`config.mk`:
```
export PLATFORM = asap7
export DESIGN_NAME = prog_sequencer
export DESIGN_NICKNAME = d
export VERILOG_FILES = /design/src/rtl/prog_sequencer_pkg.sv /design/src/rtl/prog_sequencer_ret_stack.sv /design/src/rtl/prog_sequencer.sv
export SDC_FILE = /design/constraint.sdc
export NUM_CORES = 1
export LEC_CHECK = 0
export ABC_AREA = 1
export BUFFER_PORTS_ARGS = -buffer_cell BUFx2_ASAP7_75t_R
export CAP_MARGIN = 10
export CORE_MARGIN = 1
export CORE_UTILIZATION = 32
export CORNER = WC
export DETAILED_ROUTE_END_ITERATION = 10
export RECOVER_POWER = 25
export SLEW_MARGIN = 20
export SYNTH_ARGS = -nofsm -noshare
export SYNTH_HDL_FRONTEND = slang
export SYNTH_SLANG_ARGS = --single-unit
```
`constraint.sdc`:
```
# times in ps, capacitances in fF
create_clock -name clk -period 510 [get_ports clk]
set_input_delay 102 -clock clk [delete_from_list [all_inputs] [get_ports clk]]
set_output_delay 102 -clock clk [all_outputs]
set_load 2 [all_outputs]
```
`src/rtl/prog_sequencer_pkg.sv`:
```
// rtl/prog_sequencer_pkg.sv - shared state encodings and default parameters for prog_sequencer
package prog_sequencer_pkg;

  typedef enum logic [1:0] {
    STATE_RUN   = 2'd0,
    STATE_HALT  = 2'd1,
    STATE_FAULT = 2'd2
  } seq_state_t;

  localparam int DEF_PROG_ADDR_SIZE = 8;
  localparam int DEF_STACK_DEPTH    = 4;
  localparam int DEF_CYCLE_CNT_SIZE = 16;
  localparam int DEF_RESET_VECTOR   = 0;

endpackage

```
`src/rtl/prog_sequencer_ret_stack.sv`:
```
// rtl/prog_sequencer_ret_stack.sv - parametrised LIFO return stack addressed by its fill level
module ret_stack #(
  parameter int DEPTH = 4,
  parameter int WIDTH = 8,
  parameter int LVL_W = $clog2(DEPTH + 1)
) (
  input  logic             clk,
  input  logic             reset,
  input  logic             push,
  input  logic             pop,
  input  logic [WIDTH-1:0] push_data,
  output logic [WIDTH-1:0] pop_data,
  output logic             full,
  output logic             empty,
  output logic [LVL_W-1:0] level
);

  // Index width is kept at least 1 so a single-entry stack still has a legal address
  localparam int IDX_W = (DEPTH > 1) ? $clog2(DEPTH) : 1;

  logic [WIDTH-1:0] entry [2**IDX_W];
  logic [IDX_W-1:0] wr_idx;
  logic [IDX_W-1:0] rd_idx;

  assign wr_idx   = IDX_W'(level);
  assign rd_idx   = IDX_W'(level - LVL_W'(1));
  assign pop_data = entry[rd_idx];
  assign full     = (level == LVL_W'(DEPTH));
  assign empty    = (level == '0);

  always_ff @(posedge clk or negedge reset) begin
    if (!reset) begin
      level <= '0;
    end else if (push && !full) begin
      level <= level + LVL_W'(1);
    end else if (pop && !empty) begin
      level <= level - LVL_W'(1);
    end
  end

  // Entry contents are don't-care after reset, so the array carries no reset
  always_ff @(posedge clk) begin
    if (push && !full) begin
      entry[wr_idx] <= push_data;
    end
  end

endmodule

```
`src/rtl/prog_sequencer.sv`:
```
// rtl/prog_sequencer.sv - program counter sequencer with jump/call/return, halt/resume, stall and cycle counter
module prog_sequencer
  import prog_sequencer_pkg::*;
#(
  parameter int PROG_ADDR_SIZE = DEF_PROG_ADDR_SIZE,
  parameter int STACK_DEPTH    = DEF_STACK_DEPTH,
  parameter int CYCLE_CNT_SIZE = DEF_CYCLE_CNT_SIZE,
  parameter int RESET_VECTOR   = DEF_RESET_VECTOR,
  parameter int LVL_W          = $clog2(STACK_DEPTH + 1)
) (
  input  logic                      clk,
  input  logic                      reset,
  input  logic                      stall,
  input  logic                      jump,
  input  logic                      call,
  input  logic                      ret,
  input  logic                      haltReq,
  input  logic                      resume,
  input  logic [PROG_ADDR_SIZE-1:0] target,
  output logic [PROG_ADDR_SIZE-1:0] progCounter,
  output logic                      halted,
  output logic                      fault,
  output logic                      stackOverflow,
  output logic                      stackUnderflow,
  output logic [LVL_W-1:0]          stackLevel,
  output logic [CYCLE_CNT_SIZE-1:0] cycleCount
);

  seq_state_t                state, state_nx;
  logic [PROG_ADDR_SIZE-1:0] pc_nx, pc_inc, stack_top;
  logic                      ovf_nx, unf_nx;
  logic [CYCLE_CNT_SIZE-1:0] cnt_nx;
  logic                      push, pop, stack_full, stack_empty;

  assign pc_inc = progCounter + PROG_ADDR_SIZE'(1);

  ret_stack #(
    .DEPTH (STACK_DEPTH),
    .WIDTH (PROG_ADDR_SIZE),
    .LVL_W (LVL_W)
  ) u_stack (
    .clk       (clk),
    .reset     (reset),
    .push      (push),
    .pop       (pop),
    .push_data (pc_inc),
    .pop_data  (stack_top),
    .full      (stack_full),
    .empty     (stack_empty),
    .level     (stackLevel)
  );

  always_ff @(posedge clk or negedge reset) begin
    if (!reset) begin
      state          <= STATE_RUN;
      progCounter    <= PROG_ADDR_SIZE'(RESET_VECTOR);
      stackOverflow  <= 1'b0;
      stackUnderflow <= 1'b0;
      cycleCount     <= '0;
    end else begin
      state          <= state_nx;
      progCounter    <= pc_nx;
      stackOverflow  <= ovf_nx;
      stackUnderflow <= unf_nx;
      cycleCount     <= cnt_nx;
    end
  end

  // Strobe priority in RUN: haltReq > ret > call > jump > increment
  always_comb begin
    state_nx = state;
    pc_nx    = progCounter;
    ovf_nx   = stackOverflow;
    unf_nx   = stackUnderflow;
    cnt_nx   = cycleCount;
    push     = 1'b0;
    pop      = 1'b0;
    case (state)
      STATE_RUN: begin
        if (!stall) begin
          if (cycleCount != '1) begin
            cnt_nx = cycleCount + CYCLE_CNT_SIZE'(1);
          end
          if (haltReq) begin
            state_nx = STATE_HALT;
          end else if (ret) begin
            if (!stack_empty) begin
              pop   = 1'b1;
              pc_nx = stack_top;
            end else begin
              unf_nx   = 1'b1;
              state_nx = STATE_FAULT;
            end
          end else if (call) begin
            if (!stack_full) begin
              push  = 1'b1;
              pc_nx = target;
            end else begin
              ovf_nx   = 1'b1;
              state_nx = STATE_FAULT;
            end
          end else if (jump) begin
            pc_nx = target;
          end else begin
            pc_nx = pc_inc;
          end
        end
      end
      STATE_HALT: begin
        if (resume) begin
          pc_nx    = pc_inc;
          state_nx = STATE_RUN;
        end
      end
      default: begin
      end
    endcase
  end

  assign halted = (state != STATE_RUN);
  assign fault  = (state == STATE_FAULT);

endmodule

```
==> results of run 1 <==
[synthesized netlist by cell type (all sizes together)]
cell / n
TIEHI: 1
NAND2: 47
AOI211: 3
AOI21: 24
DFFASRHQN: 31
BUF: 13
XNOR2: 1
OA22: 2
OA21: 12
AND3: 5
NOR2: 64
DFFHQN: 32
AND2: 13
OAI22: 1
AO21: 30
AOI22: 7
OR3: 6
OAI21: 36
OR2: 1
NOR3: 3
XOR2: 20
NAND3: 8
INV: 73
[through the flow]
stage	utilization	hold slack (ps)	cell area, um2	total power [W]	worst slack [ps]
floorplan	-	73.8	58.5	0.000427	90.5
global placement	0.360	82.4	63.5	0.000470	65.4
detailed placement	0.360	84.0	63.5	0.000472	58.6
CTS	0.370	48.7	65.3	0.000563	52.6
global route	0.370	47.7	65.3	0.000583	38.8
finish	0.370	49.5	65.3	0.000558	54.0
[area by class of cell]
cell class,count,area share
multi-input cells,283,0.469
flip-flops and latches,63,0.323
repair buffers,57,0.0649
inverters,73,0.0500
well taps,98,0.0437
clock buffers,14,0.0266
tie cells,31,0.0208
clock inverters,2,0.00223
[power by group through the flow]
stage | clock, W | sequential, W | combinational (W)
CTS | 0.0000935 | 0.000194 | 0.000275
finish | 0.0000913 | 0.000194 | 0.000273
global route | 0.0000974 | 0.000196 | 0.000289
detailed placement | 0 | 0.000198 | 0.000274
global placement | 0 | 0.000197 | 0.000273
floorplan | 0 | 0.000190 | 0.000237
[logic make-up (layout without fill, tap and decap cells)]
family	after synthesis	count (layout)
AO/OA/AOI/OAI	115	115
buffers and inverters	86	146
flip-flops	63	63
other	1	31
AND/OR/NAND/NOR	147	147
XOR/XNOR	21	21
[routing by layer]
metal / GRT usage / routed length [um] / part of all wire / vias to the layer above
M7: 0 / 0 / 0 / -
M2: 0.125 / 419 / 0.39 / 2081
M1: - / - / - / 1503
M3: 0.125 / 555 / 0.51 / 130
M5: 0.0163 / 28 / 0.026 / 0
M4: 0.0215 / 78 / 0.072 / 33
M6: 0 / 0 / 0 / 0
[worst paths after layout]
path | endpoint | slack [ps] | from | cells after the start
max | stackLevel[0] | 54 | u_stack.level[0]$_DFFE_PN0P_ | 3
min | cycleCount[6]$_DFFE_PN0P_ | 50 | reset | 1
max reg2reg | cycleCount[14]$_DFFE_PN0P_ | 61 | cycleCount[0]$_DFFE_PN0P_ | 8
min reg2reg | stackUnderflow$_DFFE_PN0P_ | 83 | stackUnderflow$_DFFE_PN0P_ | 1
max in group asynchronous | stackOverflow$_DFFE_PN0P_ | 411 | reset | 1
min in group clk | state[0]$_DFFE_PN0P_ | 53 | haltReq | 3
[flip-flops by register name, summed over array words and instances, names as in the netlist]
name	cells
cycleCount	16
progCounter	8
stackOverflow	1
stackUnderflow	1
state	2
u_stack.entry	32
u_stack.level	3
==> out/metrics.cfg, run 1 <==
[run_status]
status=completed

[clock_tree]
numCtsBuffers=9
cts_hold_buf=0
tritoncts=done
clkSinkCount=63
post-cts-setup-buffer-count=0
cts.repair.resized=0
htree_num_levels=3
largest_buffer_count_on_any_clock_path=2
clock_latency_ps=91
cts.reportedPaths.clkPinSlew_ps=33
clock-root-buffer=BUFx4_ASAP7_75t_R

[timing]
max-slew-margin-rel=0.315
setup_repair_after_global_routing_missed_its_margin=no
max_clock_freq_ghz=2.19
fin_skew_ps=6.25
finalSetupViolCount=0
fin_crit_ps=456
fin_setup_tns_ps=0
slew_at_the_pin_with_the_worst_max_slew_slack_ps=219
slew_violations=0
final-hold-violation-count=0
period_share=0.894

[setup_path]
worstPathArrival_ps=354
type_of_element_capturing_the_critical_path=output pin
critPathSlowestCell=DFFASRHQNx1_ASAP7_75t_R
worst_setup_path_start_kind=register
critical_path_peak_fanout=6
critical-path-max-stage-delay_ps=109
critical_path_buf_inv_count=3
cpMostUsedCell=BUFx2_ASAP7_75t_R
worstSetupPathType=reg -> out
worst_path_cell_trace=BUFx2 > INVx1 > BUFx2
path_delay_family=buffers and inverters
crit_required_ps=408

[route]
num_vias=3747
drt_iter0_drc=83
drt.antenna.violating_nets=0
drt_first_pass_iters=2
drt_wirelength_mm=1.08
detail_route.wl_per_cell_um=1.74
drcViolationCount=0
avgViaCountPerCell=6.03

[yosys]
synth.top_cell.area_share=0.206
seq_area_frac_synth=0.369
number_of_instances_in_the_synthesized_netlist=433
synth-warning-count=1
synth-adder-area-share=0
synth-simple-area-share=0.252
avgSynthCellArea_um2=0.132
synth_compound_area_frac=0.225
synthXorXnorAreaFrac=0.0589
synth_area_leader_cell=DFFASRHQNx1_ASAP7_75t_R
synth.ff_latch_count=63
synth_comb_area_leader=simple AND/OR/NAND/NOR gates
area_of_the_mapped_netlist_um2=57.2
ys_top_cells_by_area=DFFASRHQNx1_ASAP7_75t_R 21%, DFFHQNx1_ASAP7_75t_R 16%, NOR2x1_ASAP7_75t_R 9.0%
ys_types=33

[global_route]
grt_start_max_net_pins=32
overflow=0
grt_pass1_wl_mm=1.73
globalRouteTotalUtil=0.0593
first_global_vias=3656

[power_and_ir_drop]
pwr-share-seq=0.347
p_comb_frac=0.489
clkPwrFrac=0.164
power_report.internal_total_w=0.000328
p_sw_frac=0.410
power_leakage_nw=687
worst_ir_drop_vdd_v=0.00207
switching_power_w=0.000229
power.density_mw_per_mm2=8530

[final_layout]
layout.cells.most_common_list=70 x INVx1_ASAP7_75t_R, 59 x NOR2x1_ASAP7_75t_R, 57 x BUFx2_ASAP7_75t_R
multiInputGateArea_um2=30.6
nets_final=534
sequential_cell_area_um2=21.1
antenna-diode-count=0
share_of_post_route_cells_with_drive_strength_above_1=0.256
finalNonFillerCells=621
final_common_cell=INVx1_ASAP7_75t_R
syn_to_final_growth_pct=14.3
fillers=912

[die]
top_level_ports=47
die_width_um=15.4
fp.dieArea_um2=236
floorplan.die.height_um=15.4
placement_rows=49
start_util=0.324
total_core_area_um2=176

[placement]
post-place-cells=605
buffer_ports.inserted=46
gp_routability_congestion=0.563
dp.final_hpwl_um=861

[hold_path]
min-delay-path-class=in -> async

[job]
max_cap_viol_count=0

Power figures use the tool's default switching activity.
==> run 2: changes to the inputs <==
--- a/config.mk
+++ b/config.mk
@@ -10,2 +10,3 @@
 export CAP_MARGIN = 10
+export CORE_ASPECT_RATIO = 0.6
 export CORE_MARGIN = 1
==> constraint.sdc (replaced) <==
# times in ps, capacitances in fF
create_clock -name clk -period 510 [get_ports clk]
set_input_delay 51 -clock clk [delete_from_list [all_inputs] [get_ports clk]]
set_output_delay 51 -clock clk [all_outputs]
set_load 2 [all_outputs]
==> run 2 against run 1 <==
Net effect: non-clock buffer count is 7 higher; final area is 0.33% higher; cell count is 2.4% lower; largest cell class unchanged; clock skew is 0.45 ps higher; via count increased by 4.8%; fmax decreased by 1.2%; critical path type is now reg -> reg; power grew 3.5%; clock power is 18% higher; count of clock-buffer cells in the layout decreased by 1; routed wire length rose by 8.9%; sequential share of layout area down 0.11 points.
==> out/metrics.cfg, run 2 (synthesis results as in run 1) <==
[run_status]
status=completed

[die]
start_util=0.324  ; -0.000508
total_core_area_um2=177  ; +0.16%
top_level_ports=47  ; unchanged
fp.dieArea_um2=238  ; +0.74%
floorplan.die.height_um=12.4  ; -20%
die_width_um=19.3  ; +25%
placement_rows=38  ; -22%

[route]
drcViolationCount=0  ; unchanged
detail_route.wl_per_cell_um=1.94  ; +12%
drt_wirelength_mm=1.18  ; +8.9%
drt.antenna.violating_nets=0  ; unchanged
num_vias=3927  ; +4.8%
drt_first_pass_iters=2  ; unchanged
avgViaCountPerCell=6.48  ; +7.4%
drt_iter0_drc=70  ; -16%

[timing]
setup_repair_after_global_routing_missed_its_margin=no
fin_skew_ps=6.71  ; +0.455 ps
slew_violations=0  ; unchanged
post-route-worst-setup-slack_ps=48.6  ; -5.43 ps
slew_at_the_pin_with_the_worst_max_slew_slack_ps=142  ; -77.1 ps
max-slew-margin-rel=0.556  ; +0.241
finalSetupViolCount=0  ; unchanged
fin_crit_ps=461  ; +5.43 ps
fin_setup_tns_ps=0  ; unchanged
period_share=0.905  ; +0.0106
max_clock_freq_ghz=2.17  ; -1.2%
final-hold-violation-count=0  ; unchanged

[final_layout]
share_of_post_route_cells_with_drive_strength_above_1=0.266  ; +0.00982
largest_reg_flops=32  ; unchanged
layout.cells.most_common_list=70 x INVx1_ASAP7_75t_R, 63 x BUFx2_ASAP7_75t_R, 59 x NOR2x1_ASAP7_75t_R
finalNonFillerCells=606  ; -2.4%
final_common_cell=INVx1_ASAP7_75t_R
antenna-diode-count=0  ; unchanged
largest-register=u_stack.entry
largestRegisters=u_stack.entry x32, cycleCount x16, progCounter x8
nets_final=541  ; +1.3%
syn_to_final_growth_pct=14.6

[clock_tree]
clock-root-buffer=BUFx4_ASAP7_75t_R
htree_num_levels=3  ; unchanged
largest_buffer_count_on_any_clock_path=2  ; unchanged
numCtsBuffers=9  ; unchanged
clkSinkCount=63  ; unchanged
cts.reportedPaths.clkPinSlew_ps=32  ; about the same
tritoncts=done
clock_latency_ps=93  ; +2 ps

[power_and_ir_drop]
pwr-share-seq=0.335  ; -0.012
power_report.internal_total_w=0.000343  ; +4.4%
p_sw_frac=0.405  ; -0.00506
switching_power_w=0.000234  ; +2.2%
power.density_mw_per_mm2=8810  ; +3.2%
p_comb_frac=0.478  ; -0.011
worst_ir_drop_vdd_v=0.00236  ; +14%
power_leakage_nw=702  ; +2.2%
clkPwrFrac=0.187  ; +0.023

[global_route]
globalRouteTotalUtil=0.0631  ; +0.00383
grt_pass1_wl_mm=1.84  ; +6.0%
overflow=0  ; unchanged
first_global_vias=3645  ; -0.30%
grt_start_max_net_pins=32  ; unchanged

[placement]
gp_routability_congestion=0.554  ; -1.6%
post-place-cells=584  ; -3.5%
dp.final_hpwl_um=901  ; +4.6%
buffer_ports.inserted=46  ; unchanged
preCtsSetupSlack_ps=47.8  ; -10.8 ps

[setup_path]
type_of_element_capturing_the_critical_path=register
critical_path_peak_fanout=16  ; +10
critPathSlowestCell=DFFASRHQNx1_ASAP7_75t_R
critical-path-max-stage-delay_ps=119  ; +10 ps
worstSetupPathType=reg -> reg
worst_setup_path_start_kind=register
worstPathArrival_ps=529  ; +175 ps
crit_required_ps=577  ; +169 ps
cpMostUsedCell=NOR2x2_ASAP7_75t_R
worst_path_cell_trace=NOR2x2 > NAND2x1 > NOR2x2 > NAND3x1 > OAI21x1 > BUFx5 > XOR2x2

[job]
max_cap_viol_count=0  ; unchanged

[hold_path]
min-delay-path-class=in -> reg

## run 2: changes by cell type in the layout (fill, tap and decap cells not counted), sizes merged
cell / previous run / this run
BUF: 71 / 77
INV: 75 / 76
## run 2: final cells by class
type,instances,area [um2]
clock inverters,3,0.219
multi-input cells,283,30.6
inverters,73,3.27
repair buffers,64,4.72
tie cells,31,1.36
fillers,897,111
clock buffers,13,2.04
flip-flops and latches,63,21.1
well taps,76,2.22
## run 2: power by group through the flow
stage	combinational [W]	clock [W]	sequential [W]
after floorplan	0.000237	0	0.000190
after global placement	0.000273	0	0.000197
after detailed placement	0.000276	0	0.000197
after CTS	0.000277	0.000110	0.000194
after global routing	0.000292	0.000114	0.000196
final	0.000276	0.000108	0.000194
## run 2: worst max-delay path: cells and delay by family (launching register included)
kind | cells | cell delay, ps
buf+inv | 1 | 56
flops | 1 | 119
xor+xnor | 1 | 58
compound gates | 1 | 22
simple gates | 4 | 175
## run 2: worst paths after layout
path                                                  from                          to  slack [ps]  depth (start not counted)
worst min register to register  stackUnderflow$_DFFE_PN0P_  stackUnderflow$_DFFE_PN0P_          82                          1
max in group asynchronous                            reset  cycleCount[12]$_DFFE_PN0P_         358                          5
min in group asynchronous                            reset        state[0]$_DFFE_PN0P_          20                          4
worst min-delay path                                 stall   stackOverflow$_DFFE_PN0P_          11                          3
worst max-delay path             cycleCount[0]$_DFFE_PN0P_   cycleCount[0]$_DFFE_PN0P_          49                          7
worst max register to register   cycleCount[0]$_DFFE_PN0P_   cycleCount[0]$_DFFE_PN0P_          49                          7
## run 2: metrics by stage
| stage | area [um2] | total power, W | utilization | hold WS (ps) |
|---|---|---|---|---|
| 4_1_cts | 65.2 | 0.000580 | 0.369 | 0.817 |
| 2_1_floorplan | 58.5 | 0.000427 | - | 22.8 |
| 6_report | 65.6 | 0.000577 | 0.371 | 10.9 |
| 3_5_place_dp | 62.9 | 0.000473 | 0.356 | 83.0 |
| 5_1_grt | 65.6 | 0.000602 | 0.371 | 6.67 |
| 3_3_place_gp | 62.9 | 0.000470 | 0.356 | 82.4 |
## run 2: per-layer routing
layer / up-vias / track usage / wire length, um
M5: 0 / 0.0196 / 36
M6: 0 / 0 / 0
M7: - / 0 / 0
M2: 2167 / 0.162 / 550
M1: 1517 / - / -
M3: 205 / 0.109 / 494
M4: 38 / 0.0198 / 97
## run 2: repair_timing
item                      CTS  global route
setup buffers               0             0
hold endpoints to repair    1             6
gates resized for setup     0             0
hold buffers                1             3
==> run 3: changes to the inputs <==
Settings changed: PLACE_DENSITY set to 0.47.
==> run 3 against run 2 <==
Net effect: power fell by 2.0%; worst setup slack better by 12 ps; routed wire length increased by 3.7%; via count fell by 0.59%; critical path depth increased by 1; largest cell class unchanged; sequential share of layout area rose by 0.086 points; register-to-register slack gained 12 ps; flip-flop and latch count is the same; utilization down 0.099 points; hold slack gained 3.2 ps.
==> out/metrics.cfg, run 3 (synthesis results as in run 1) <==
[setup_path]
worst_path_cell_trace=NOR2x2 > NAND2x1 > NOR2x2 > NAND3x1 > OAI21x1 > BUFx3 > NAND2x1 > OAI21x1
crit_cells=8  ; +1
r2r_slack_ps=61  ; +12 ps
worstSetupPathType=reg -> reg
worst_r2r_path_depth=8  ; +1
worst_setup_path_start_kind=register
crit_required_ps=567  ; -10 ps
critical-path-max-stage-delay_ps=125  ; +6 ps
critical_path_buf_inv_count=1  ; unchanged
type_of_element_capturing_the_critical_path=register
worstPathArrival_ps=506  ; -22 ps
critical_path_peak_fanout=12  ; -4
critPathSlowestCell=DFFASRHQNx1_ASAP7_75t_R
path_delay_family=simple AND/OR/NAND/NOR gates

[run_status]
status=completed

[die]
total_core_area_um2=177  ; unchanged
start_util=0.324  ; unchanged
placement_rows=38  ; unchanged
top_level_ports=47  ; unchanged
die_width_um=19.3  ; unchanged
floorplan.die.height_um=12.4  ; unchanged
fp.dieArea_um2=238  ; unchanged

[timing]
max_clock_freq_ghz=2.23  ; +2.7%
fin_skew_ps=6.56  ; -0.146 ps
setup_repair_after_global_routing_missed_its_margin=no
finalSetupViolCount=0  ; unchanged
fin_crit_ps=449  ; -12.2 ps
post-route-worst-setup-slack_ps=60.8  ; +12.2 ps
max-slew-margin-rel=0.528  ; -0.0285
final-hold-violation-count=0  ; unchanged
fin_setup_tns_ps=0  ; unchanged
slew_violations=0  ; unchanged
slew_at_the_pin_with_the_worst_max_slew_slack_ps=151  ; +9.14 ps
period_share=0.881  ; -0.0238

[route]
num_vias=3904  ; -0.59%
drt_iter0_drc=48  ; -31%
drcViolationCount=0  ; unchanged
drt_first_pass_iters=2  ; unchanged
detail_route.wl_per_cell_um=2.01  ; +3.2%
avgViaCountPerCell=6.41  ; -1.1%
drt_wirelength_mm=1.22  ; +3.7%
drt.antenna.violating_nets=0  ; unchanged

[hold_path]
min-delay-path-class=in -> reg
hold_path_cell_cnt=3  ; unchanged

[placement]
buffer_ports.inserted=46  ; unchanged
preCtsSetupSlack_ps=66.3  ; +18.5 ps
gp_routability_congestion=0.563  ; +1.6%
dp.final_hpwl_um=954  ; +5.9%

[final_layout]
largestRegisters=u_stack.entry x32, cycleCount x16, progCounter x8
final_common_cell=INVx1_ASAP7_75t_R
largest_reg_flops=32  ; unchanged
final_core_util=0.370  ; -0.000990
share_of_post_route_cells_with_drive_strength_above_1=0.270  ; +0.00413
nets_final=544  ; +0.55%
layout.cells.most_common_list=70 x INVx1_ASAP7_75t_R, 66 x BUFx2_ASAP7_75t_R, 59 x NOR2x1_ASAP7_75t_R
syn_to_final_growth_pct=14.3
antenna-diode-count=0  ; unchanged
largest-register=u_stack.entry

[global_route]
grt_pass1_wl_mm=1.92  ; +4.6%
grtUsagem3=0.100  ; -0.00918
grt_use_m2=0.189  ; +0.0269
highest_utilization_routing_layer_at_the_global_route_stage=M2
overflow=0  ; unchanged
globalRoutem4Util=0.0213  ; +0.00150
first_global_vias=3638  ; -0.19%
globalRouteTotalUtil=0.0660  ; +0.00295
grt_start_max_net_pins=32  ; unchanged

[clock_tree]
largest_buffer_count_on_any_clock_path=2  ; unchanged
post-cts-setup-buffer-count=0  ; unchanged
clock-root-buffer=BUFx4_ASAP7_75t_R
clock_latency_ps=91  ; -2 ps
clkSinkCount=63  ; unchanged
htree_num_levels=3  ; unchanged
cts.reportedPaths.clkPinSlew_ps=33  ; about the same
cts_hold_buf=1  ; unchanged
tritoncts=done
numCtsBuffers=9  ; unchanged
cts.repair.resized=0  ; unchanged

[power_and_ir_drop]
power_leakage_nw=696  ; -0.76%
worst_ir_drop_vdd_v=0.00159  ; -33%
power.density_mw_per_mm2=8650  ; -1.8%

[job]
max_cap_viol_count=0  ; unchanged

-- run 3: tightest hold or removal path, stage by stage --
cell,delay [ps]
BUFx2_ASAP7_75t_R,22
NOR2x1_ASAP7_75t_R,21
AO21x1_ASAP7_75t_R,33
-- run 3: final cells by class --
type,count,area (um2)
well taps,76,2.22
repair buffers,67,4.91
clock inverters,2,0.146
clock buffers,14,1.75
tie cells,31,1.36
multi-input cells,283,30.6
flip-flops and latches,63,21.1
inverters,73,3.27
fillers,908,111
-- run 3: worst paths after layout --
kind	end	from
setup reg to reg	cycleCount[8]$_DFFE_PN0P_	cycleCount[0]$_DFFE_PN0P_
setup / recovery	cycleCount[8]$_DFFE_PN0P_	cycleCount[0]$_DFFE_PN0P_
hold / removal	stackOverflow$_DFFE_PN0P_	stall
max in group asynchronous	progCounter[7]$_DFFE_PN0P_	reset
min in group asynchronous	progCounter[1]$_DFFE_PN0P_	reset
hold reg to reg	stackUnderflow$_DFFE_PN0P_	stackUnderflow$_DFFE_PN0P_
-- run 3: where the power goes --
| group | switching [W] | leakage, nW | internal [W] |
|---|---|---|---|
| clock | 0.0000429 | 33.0 | 0.0000511 |
| sequential | 0.0000290 | 174 | 0.000163 |
| combinational | 0.000162 | 490 | 0.000116 |
| total | 0.000234 | 696 | 0.000330 |
-- run 3: per-layer routing --
metal | routed length (um) | vias to the layer above
M1 | - | 1524
M2 | 654 | 2202
M3 | 461 | 144
M4 | 76 | 34
M5 | 30 | 0
M6 | 0 | 0
M7 | 0 | -
-- run 3: through the flow --
step / cell area (um2) / hold slack (ps) / std cells / power [W]
6_report: 65.4 / 14.2 / 609 / 0.000565
5_1_grt: 65.4 / 11.9 / 609 / 0.000591
4_1_cts: 65.0 / 0.481 / 604 / 0.000569
3_5_place_dp: 63.0 / 84.8 / 587 / 0.000476
3_3_place_gp: 63.0 / 82.1 / 587 / 0.000476
2_1_floorplan: 58.5 / 22.8 / 463 / 0.000427
